[src/rtl/vend_controller.sv]
// Vending transaction sequencer: collects coin credit, latches the selected price,
// requests a buy from the datapath, then dispenses, pays change or refunds.
module vend_controller #(
  parameter int unsigned COIN_V0     = 1,
  parameter int unsigned COIN_V1     = 5,
  parameter int unsigned COIN_V2     = 10,
  parameter int unsigned COIN_V3     = 20,
  parameter int unsigned TIMEOUT_CYC = 1000,
  parameter int unsigned DISP_CYC    = 4
) (
  input  logic        clk,
  input  logic        rst,
  input  logic        coin_valid,
  input  logic [1:0]  coin_sel,
  input  logic        sel_valid,
  input  logic [7:0]  sel_price,
  input  logic        cancel,
  input  logic [1:0]  txn_state,
  input  logic [11:0] txn_change,
  output logic [11:0] currency,
  output logic [7:0]  goods_price,
  output logic        buy_goods,
  output logic        dispense,
  output logic [11:0] change_out,
  output logic        change_valid,
  output logic        short_flag,
  output logic        coin_reject,
  output logic        busy,
  output logic [2:0]  fsm_state
);

  localparam int unsigned TMO_W  = $clog2(TIMEOUT_CYC);
  localparam int unsigned DISP_W = $clog2(DISP_CYC + 1);

  typedef enum logic [2:0] {
    S_IDLE     = 3'd0,
    S_COLLECT  = 3'd1,
    S_EVAL     = 3'd2,
    S_DISPENSE = 3'd3,
    S_PAYOUT   = 3'd4,
    S_REFUND   = 3'd5
  } state_t;

  state_t              state_q, state_d;
  logic [11:0]         currency_q, currency_d;
  logic [7:0]          goods_price_q, goods_price_d;
  logic [11:0]         change_out_q, change_out_d;
  logic                coin_reject_q, coin_reject_d;
  logic                short_flag_q, short_flag_d;
  logic [TMO_W-1:0]    tmo_q, tmo_d;
  logic [DISP_W-1:0]   disp_q, disp_d;

  logic [11:0]         coin_val;
  logic [12:0]         coin_sum;
  logic                coin_fits;

  always_comb begin
    case (coin_sel)
      2'd0:    coin_val = 12'(COIN_V0);
      2'd1:    coin_val = 12'(COIN_V1);
      2'd2:    coin_val = 12'(COIN_V2);
      default: coin_val = 12'(COIN_V3);
    endcase
    coin_sum  = {1'b0, currency_q} + {1'b0, coin_val};
    coin_fits = ~coin_sum[12];
  end

  always_ff @(posedge clk) begin
    if (!rst) begin
      state_q       <= S_IDLE;
      currency_q    <= '0;
      goods_price_q <= '0;
      change_out_q  <= '0;
      coin_reject_q <= 1'b0;
      short_flag_q  <= 1'b0;
      tmo_q         <= '0;
      disp_q        <= '0;
    end else begin
      state_q       <= state_d;
      currency_q    <= currency_d;
      goods_price_q <= goods_price_d;
      change_out_q  <= change_out_d;
      coin_reject_q <= coin_reject_d;
      short_flag_q  <= short_flag_d;
      tmo_q         <= tmo_d;
      disp_q        <= disp_d;
    end
  end

  always_comb begin
    state_d       = state_q;
    currency_d    = currency_q;
    goods_price_d = goods_price_q;
    change_out_d  = change_out_q;
    coin_reject_d = 1'b0;
    short_flag_d  = 1'b0;
    tmo_d         = tmo_q;
    disp_d        = disp_q;
    case (state_q)
      S_IDLE: begin
        if (coin_valid) begin
          currency_d = coin_sum[11:0];
          tmo_d      = '0;
          state_d    = S_COLLECT;
        end
      end
      S_COLLECT: begin
        tmo_d = tmo_q + 1'b1;
        if (cancel) begin
          change_out_d = currency_q;
          currency_d   = '0;
          state_d      = S_REFUND;
        end else if (sel_valid) begin
          goods_price_d = sel_price;
          tmo_d         = '0;
          state_d       = S_EVAL;
        end else if (coin_valid && coin_fits) begin
          currency_d = coin_sum[11:0];
          tmo_d      = '0;
        end else begin
          // A refused coin is not activity, so expiry may coincide with it
          coin_reject_d = coin_valid;
          if (tmo_q == TMO_W'(TIMEOUT_CYC - 1)) begin
            change_out_d = currency_q;
            currency_d   = '0;
            state_d      = S_REFUND;
          end
        end
      end
      S_EVAL: begin
        coin_reject_d = coin_valid;
        case (txn_state)
          2'b00: begin
            change_out_d = txn_change;
            currency_d   = '0;
            disp_d       = '0;
            state_d      = S_DISPENSE;
          end
          2'b01: begin
            change_out_d = '0;
            currency_d   = '0;
            disp_d       = '0;
            state_d      = S_DISPENSE;
          end
          2'b10: begin
            short_flag_d = 1'b1;
            tmo_d        = '0;
            state_d      = S_COLLECT;
          end
          default: begin
            change_out_d = currency_q;
            currency_d   = '0;
            state_d      = S_REFUND;
          end
        endcase
      end
      S_DISPENSE: begin
        coin_reject_d = coin_valid;
        disp_d        = disp_q + 1'b1;
        if (disp_q == DISP_W'(DISP_CYC - 1)) state_d = S_PAYOUT;
      end
      S_PAYOUT: begin
        coin_reject_d = coin_valid;
        state_d       = S_IDLE;
      end
      S_REFUND: begin
        coin_reject_d = coin_valid;
        state_d       = S_IDLE;
      end
      default: state_d = S_IDLE;
    endcase
  end

  always_comb begin
    buy_goods    = (state_q == S_EVAL);
    dispense     = (state_q == S_DISPENSE);
    change_valid = (state_q == S_PAYOUT) || (state_q == S_REFUND);
    busy         = (state_q == S_EVAL) || (state_q == S_DISPENSE) || (state_q == S_PAYOUT);
  end

  assign currency    = currency_q;
  assign goods_price = goods_price_q;
  assign change_out  = change_out_q;
  assign coin_reject = coin_reject_q;
  assign short_flag  = short_flag_q;
  assign fsm_state   = state_q;

endmodule

[config.mk]
export PLATFORM = asap7
export DESIGN_NAME = vend_controller
export DESIGN_NICKNAME = d
export VERILOG_FILES = /design/src/rtl/vend_controller.sv
export SDC_FILE = /design/constraint.sdc
export NUM_CORES = 1
export LEC_CHECK = 0
export BUFFER_PORTS_ARGS = -buffer_cell BUFx4_ASAP7_75t_R
export CAP_MARGIN = 30
export CORE_MARGIN = 1
export CORE_UTILIZATION = 25
export CORNER = TC
export DETAILED_ROUTE_END_ITERATION = 12
export GPL_TIMING_DRIVEN = 0
export SLEW_MARGIN = 10
export SYNTH_ARGS = -nofsm -noshare
export SYNTH_HDL_FRONTEND = slang
export SYNTH_SLANG_ARGS = --single-unit
export TNS_END_PERCENT = 20
[constraint.sdc]
# times in ps, capacitances in fF
create_clock -name clk -period 850 [get_ports clk]
set_input_delay 170 -clock clk [delete_from_list [all_inputs] [get_ports clk]]
set_output_delay 170 -clock clk [all_outputs]
set_load 1 [all_outputs]
==> results.yml, run 1 <==
routing:
  vias_per_cell: 6.03
  wire_per_inst_um: 1.75
  drt_first_pass_iters: 2
  routed_wl_um: 915
  first_iter_violations: 67
  vias: 3154
  ant_nets: 0
  drcViolationCount: 0
timing:
  worstMarginPinSlew_ps: 63.8
  finalHoldViolations: 0
  fin_hold_ws_ps: 65.1
  fin_crit_ps: 432
  skew_ps: 4.50
  setup_ws_ps: 418
  post-route-period-util_pct: 50.9
  tns_ps: 0
  rsz0062_at_grt: "no"
  fmax_mhz: 2310
  slew-limit-headroom_pct: 80.1
  slew_violations: 0
  setup_viol: 0
cts:
  path_clk_slew_ps: 29
  cts_made_buffers: 5
  cts_post_setup_buffers_inserted: 0
  ctsResizeCount: 0
  cts_htree_levels: 2
  cts_tree: "built"
  clockRootBuffer: "BUFx4"
  clock_sinks: 50
  insertion_delay_ps: 61
  clock_path_buffers: 2
  hold_buffers: 0
global_route:
  grt_pass1_wl_um: 1490
  grt_usage_pct: 5.16
  grt_pass1_vias: 3033
  overflow: 0
  grt_max_degree: 16
logic_synthesis:
  ys_seq_elements: 50
  yosysWarnings: 1
  synthesis.nets: 383
  yosysTopAreaCellShare_pct: 34.7
  synth.distinct_cells: 32
  synthFlopType: "DFFHQNx1"
  synth_area_leaders: "DFFHQNx1 35%, NAND2x1 11%, AO21x1 6.7%"
  synthesis.area_um2: 42.0
  syn_avg_cell_area_um2: 0.119
  yosysTopAreaCell: "DFFHQNx1"
  syn_inst: 352
  synthTopCellsByCount: "51 x INVx1, 51 x NAND2x1, 50 x DFFHQNx1"
  synth-seq-area-share_pct: 34.7
  synth_async_sr_flop_share_pct: 0
placement:
  place.port_buffers: 69
  dpl_worst_slack_ps: 360
  place_congestion: 0.545
  dpl_cell_area_um2: 51.7
  dp_hpwl_um: 721
final_layout:
  area_delta_synth_final_pct: 25.7
  fillers: 790
  register_area_um2: 14.6
  post-route-cell-area_um2: 52.7
  multi_input_area_um2: 23.1
  diodes: 0
  postLayoutCoreUtil_pct: 32.2
  drive_gt1_share_pct: 39.6
  nNetsFinal: 459
run:
  cap_violations: 0
min_path:
  min_path_type: "register to register"
die:
  dieArea_um2: 224
  io_pins: 70
  rows: 47
  die_x_um: 15.0
  die_h_um: 15.0
  fp.coreArea_um2: 164
  start_util_pct: 25.6
setup_path:
  cp_top_family: "buffers and inverters"
  critical-path-slowest-cell: "DFFHQNx1"
  start_kind: "register"
  end_kind: "output pin"
  slowest_delay_ps: 58
  crit_chain: "BUFx6f, INVx1, OR3x1, INVx1, BUFx4"
  cpMostUsedCell: "INVx1"
  critPathBufInv: 4
  cp.arrival_ps: 262
  cp_max_fo: 8
  required_ps: 680
  critPathKind: "register to output pin"
power_and_ir_drop:
  ir_worst_vdd_v: 0.000945
  power.leakage_nw: 52.4
  powerDensity_mw_per_mm2: 3510
status:
  status: "complete, no violations"
==> kinds of logic (layout without fill, tap and decap cells) <==
family / Yosys count / count (layout) / share of synthesized area [%]
AO/OA/AOI/OAI: 75 / 75 / 18.5
buffers and inverters: 72 / 149 / 10.3
AND/OR/NAND/NOR: 142 / 142 / 31.3
flip-flops: 50 / 50 / 34.7
adder cells (fa/ha/maj): 3 / 3 / 1.29
XOR/XNOR: 10 / 10 / 3.82
==> through the flow <==
step | cells | total power, mW
global route | 523 | 0.193
finish | 523 | 0.185
global placement | 515 | 0.144
detailed placement | 515 | 0.145
CTS | 523 | 0.187
floorplan | 352 | 0.127
==> cells in the final DEF (no fill, tap or decap), drive strengths merged <==
cell type,n
AO32,1
AOI211,2
OR2,3
OA211,18
FA,2
NAND3,2
XOR2,5
AND2,16
BUF,96
AND3,25
XNOR2,5
DFFHQN,50
AO21,33
NOR2,6
NAND2,52
OR5,1
OA21,10
INV,53
OR3,24
AND4,6
OAI21,9
MAJ,1
OR4,7
AOI21,2
==> power by group <==
| part | internal (mW) | switching [mW] | total [mW] |
|---|---|---|---|
| logic | 0.0322 | 0.0264 | 0.0586 |
| registers | 0.0778 | 0.00464 | 0.0825 |
| clock network | 0.0210 | 0.0231 | 0.0441 |
| total | 0.131 | 0.0541 | 0.185 |
==> layout make-up <==
class,instances,share of cell area [%]
Multi-Input combinational cell,230,43.7
Sequential cell,50,27.6
Clock inverter,1,0.138
Clock buffer,7,1.74
Tap cell,94,5.20
Timing Repair Buffer,69,13.4
Inverter,52,4.34
Buffer,20,3.87
==> sequential cells by signal, indices dropped and copies added, names as in the netlist <==
name	flops
disp_q	3
change_out	12
tmo_q	10
fsm_state	3
short_flag	1
currency	12
coin_reject	1
goods_price	8
==> path summary, 6_finish.rpt <==
check        depth (start not counted)  slack (ps)                  startpoint                    endpoint
max                                  5         418   fsm_state[2]$_SDFFE_PN0P_                    dispense
min                                  2          65  change_out[8]$_SDFFE_PN0P_  change_out[8]$_SDFFE_PN0P_
max reg2reg                          9         480   fsm_state[0]$_SDFFE_PN0P_       tmo_q[9]$_SDFFE_PN0P_
min reg2reg                          2          65  change_out[8]$_SDFFE_PN0P_  change_out[8]$_SDFFE_PN0P_
==> metal layers <==
layer	vias to the layer above	GRT usage [%]	routed length, um
M1	1309	-	-
M2	1657	11.7	392
M3	146	9.62	413
M4	42	1.99	68
M5	0	2.02	40
M6	0	0	0
M7	-	0	0
==> worst min-delay path, delay by kind of cell, from the launching register on <==
| kind | cells | cell delay [ps] |
|---|---|---|
| flops | 1 | 56 |
| simple gates | 2 | 26 |
(Power assumes the default switching activity.)
==> inputs of run 2 (changes only) <==
- clock period: 850 -> 350 ps (I/O delays scaled with it)
==> results.yml, run 2 (synthesis gave the netlist of run 1 again) <==
placement:
  place_congestion: 0.545
  place.port_buffers: 69
  dp_hpwl_um: 721
  placedCellCount: 515
  dpl_worst_slack_ps: -40.5
setup_path:
  required_ps: 398
  r2r-start: "tmo_q[2]$_SDFFE_PN0P_"
  critPathLaunch: "tmo_q[2]$_SDFFE_PN0P_"
  start_kind: "register"
  worst_r2r_path_depth: 9
  r2r_slack_ps: 5
  cp.arrival_ps: 394
  end_kind: "register"
  critPathKind: "register to register"
  r2r_end: "change_out[5]$_SDFFE_PN0P_"
  cp_max_fo: 10
cts:
  clock_path_buffers: 2
  clock_sinks: 50
  cts_htree_levels: 2
  cts_tree: "built"
  path_clk_slew_ps: 29
  clockRootBuffer: "BUFx4"
  cts_made_buffers: 5
  hold_buffers: 0
  insertion_delay_ps: 61
timing:
  finalHoldViolations: 0
  slew-limit-headroom_pct: 80.1
  skew_ps: 4.13
  worstMarginPinSlew_ps: 63.8
  post-route-period-util_pct: 98.7
  fin_crit_ps: 345
  setup_viol: 0
  slew_violations: 0
  rsz0062_at_grt: "yes"
  tns_ps: 0
  setup_ws_ps: 4.59
  fmax_mhz: 2900
routing:
  vias: 3220
  wire_per_inst_um: 1.74
  first_iter_violations: 57
  vias_per_cell: 5.92
  routed_wl_um: 944
  drt_first_pass_iters: 3
  drcViolationCount: 0
  ant_nets: 0
min_path:
  min_path_type: "input pin to register"
  whs_endpoint: "coin_reject$_SDFF_PN0_"
  whs_path_depth: 2
  min-delay-start: "coin_valid"
final_layout:
  multi_input_area_um2: 23.1
  register_area_um2: 14.6
  diodes: 0
  finalNonFillerCells: 544
  mostFrequentLayoutCell: "BUFx4"
  area_delta_synth_final_pct: 30.8
  fillers: 794
  most-common-layout-cells: "74 x BUFx4, 51 x INVx1, 51 x NAND2x1"
  nNetsFinal: 480
  drive_gt1_share_pct: 43.1
die:
  rows: 47
  io_pins: 70
  die_x_um: 15.0
  dieArea_um2: 224
  start_util_pct: 25.6
  die_h_um: 15.0
  fp.coreArea_um2: 164
status:
  status: "complete, no violations"
global_route:
  overflow: 0
  grt_usage_pct: 5.23
  grt_pass1_vias: 3083
  grt_pass1_wl_um: 1510
  grt_max_degree: 16
run:
  cap_violations: 0
power_and_ir_drop:
  ir_worst_vdd_v: 0.00233
  power.leakage_nw: 56.6
  powerDensity_mw_per_mm2: 8460
run 2: cell types whose count changed in the layout (fill, tap and decap cells not counted), sizes merged:
cell / before / now
BUF: 96 / 117
run 2: through the flow:
step,cell area [um^2],hold WS [ps],power (mW),util (%)
2_1_floorplan,42.0,64.4,0.308,-
3_3_place_gp,51.7,65.9,0.350,31.6
6_report,54.9,37.4,0.464,33.5
4_1_cts,53.6,36.0,0.459,32.7
3_5_place_dp,51.7,65.5,0.351,31.6
5_1_grt,54.9,34.2,0.482,33.5
run 2: power breakdown:
group	internal (mW)	total (mW)	leakage (nW)	switching [mW]
Sequential	0.189	0.199	11.1	0.00990
Combinational	0.0890	0.157	44.2	0.0683
Clock	0.0511	0.108	1.29	0.0566
run 2: worst max-delay path, stage by stage, from the launching register on:
cell	delay, ps
DFFHQNx1	59
OR3x2	44
OR5x1	59
OA21x2	29
OR3x1	29
AO21x1	25
BUFx6f	22
BUFx12f	21
NAND2x1	12
AND3x2	28
run 2: worst max-delay path by stage:
stage                                        to  slack [ps]
CTS                       tmo_q[9]$_SDFFE_PN0P_           1
detailed placement  change_out[11]$_SDFFE_PN0P_         -40
finish               change_out[5]$_SDFFE_PN0P_           5
global route         change_out[5]$_SDFFE_PN0P_          -2
global placement     change_out[1]$_SDFFE_PN0P_         -40
floorplan            change_out[0]$_SDFFE_PN0P_           2
run 2: layout make-up:
type                    count  share of cell area [%]
clock buffers               7                    1.67
flip-flops and latches     50                    26.6
well taps                  94                    5.00
multi-input cells         230                    42.1
plain buffers              20                    4.07
clock inverters             1                   0.133
inverters                  52                    4.17
repair buffers             90                    16.3
run 2: timing repair:
item / CTS / global route
resized for setup: 3 / 4
setup endpoints to repair: 17 / 18
pin swaps: 7 / 8
setup buffers: 8 / 13
run 2: layer usage:
metal	vias up	wire (um)	GRT usage (%)
M7	-	0	0
M6	0	0	0
M5	0	39	2.00
M4	42	70	1.96
M3	149	432	9.86
M2	1678	401	11.8
M1	1351	-	-
==> inputs of run 3 (changes only) <==
- RECOVER_POWER: not set -> 100
==> results.yml, run 3 (synthesis gave the netlist of run 1 again) <==
final_layout:
  drive_gt1_share_pct: 42.9
  diodes: 0
  fillers: 795
  post-route-cell-area_um2: 54.8
  postLayoutCoreUtil_pct: 33.5
  most-common-layout-cells: "74 x BUFx4, 51 x INVx1, 51 x NAND2x1"
  mostFrequentLayoutCell: "BUFx4"
  nNetsFinal: 480
  area_delta_synth_final_pct: 30.6
timing:
  finalHoldViolations: 0
  setup_viol: 0
  fmax_mhz: 2890
  slew_violations: 0
  rsz0062_at_grt: "yes"
  slew-limit-headroom_pct: 80.1
  post-route-period-util_pct: 98.8
  fin_crit_ps: 346
  worstMarginPinSlew_ps: 63.8
  skew_ps: 4.19
die:
  rows: 47
  die_h_um: 15.0
  start_util_pct: 25.6
  die_x_um: 15.0
  fp.coreArea_um2: 164
  dieArea_um2: 224
  io_pins: 70
routing:
  routed_wl_um: 942
  wire_per_inst_um: 1.73
  first_iter_violations: 57
  drt_first_pass_iters: 3
  ant_nets: 0
  dr_wl_m4_um: 68
  routed-wl-m3_um: 432
  vias: 3195
  vias_per_cell: 5.87
  wl_m2_um: 402
  drcViolationCount: 0
status:
  status: "complete, no violations"
power_and_ir_drop:
  powerDensity_mw_per_mm2: 8460
  power.leakage_nw: 56.4
  finalPower_uw: 464
  ir_worst_vdd_v: 0.00233
setup_path:
  start_kind: "register"
  cp.arrival_ps: 394
  cp_max_fo: 10
  critPathKind: "register to register"
  end_kind: "register"
  required_ps: 398
min_path:
  min_path_type: "input pin to register"
global_route:
  grt_pass1_vias: 3083
  grt_util_m3_pct: 9.86
  grtUsagem2_pct: 11.8
  grt_usage_pct: 5.23
  overflow: 0
  grt_pass1_wl_um: 1510
  busiest_layer: "M2"
  grt_util_m4_pct: 1.96
  grt_max_degree: 16
cts:
  cts_made_buffers: 5
  cts_htree_levels: 2
  clock_sinks: 50
  clockRootBuffer: "BUFx4"
  clock_path_buffers: 2
  path_clk_slew_ps: 29
  cts_tree: "built"
  insertion_delay_ps: 61
placement:
  dp_hpwl_um: 721
  place_congestion: 0.545
  place.port_buffers: 69
  dpl_cell_area_um2: 51.7
run:
  cap_violations: 0
-- run 3: changes by cell type in the layout (fill, tap and decap cells not counted) --
cell / before / now
AND4x2: 1 / 0
BUFx3: 22 / 18
AND4x1: 5 / 6
BUFx2: 11 / 15
-- run 3: stage by stage --
stage	TNS [ps]	setup slack (ps)	hold WS, ps	cells
after detailed placement	-879	-40.5	65.5	515
after global placement	-821	-39.6	65.9	515
after floorplan	0	1.76	64.4	352
after global routing	-8.76	-1.53	34.2	544
final	0	4.25	37.8	544
after CTS	0	1.35	36.0	531
-- run 3: layer usage --
layer | vias to the layer above | part of all wire [%]
M3 | 141 | 46
M7 | - | 0
M1 | 1351 | -
M6 | 0 | 0
M5 | 0 | 4.1
M2 | 1665 | 43
M4 | 38 | 7.2
-- run 3: final cells by class --
class                   instances  area (um^2)  share of cell area [%]
multi-input cells             230         23.1                    42.1
flip-flops and latches         50         14.6                    26.6
repair buffers                 90         8.88                    16.2
well taps                      94         2.74                    5.00
inverters                      52         2.29                    4.18
plain buffers                  20         2.23                    4.07
clock buffers                   7        0.919                    1.68
clock inverters                 1       0.0729                   0.133
-- run 3: worst paths after layout --
path	from	to	slack (ps)	cells past startpoint
worst max-delay path	tmo_q[2]$_SDFFE_PN0P_	change_out[5]$_SDFFE_PN0P_	4	9
worst min-delay path	coin_valid	coin_reject$_SDFF_PN0_	38	2
worst max register to register	tmo_q[2]$_SDFFE_PN0P_	change_out[5]$_SDFFE_PN0P_	4	9
worst min register to register	change_out[8]$_SDFFE_PN0P_	change_out[8]$_SDFFE_PN0P_	65	2
-- run 3: worst max-delay path, cell delays in order (launching register included) --
cell and delay [ps]:
DFFHQNx1 59, OR3x2 44, OR5x1 59, OA21x2 29, OR3x1 29, AO21x1 25, BUFx6f 22, BUFx12f 21
NAND2x1 12, AND3x2 28
-- run 3: timing repair --
| action | 4_1_cts | 5_1_grt |
|---|---|---|
| pin swaps | 7 | 8 |
| hold buffers | 0 | 0 |
| setup buffers | 8 | 13 |
| gates resized for setup | 3 | 4 |
| setup endpoints to repair | 17 | 18 |
| endpoints found under the hold margin | 0 | 0 |
-- run 3: power by group --
| group | total [mW] | internal (mW) | switching (mW) |
|---|---|---|---|
| Clock | 0.108 | 0.0511 | 0.0569 |
| Combinational | 0.157 | 0.0883 | 0.0683 |
| Sequential | 0.199 | 0.189 | 0.00986 |
| Total | 0.464 | 0.329 | 0.135 |
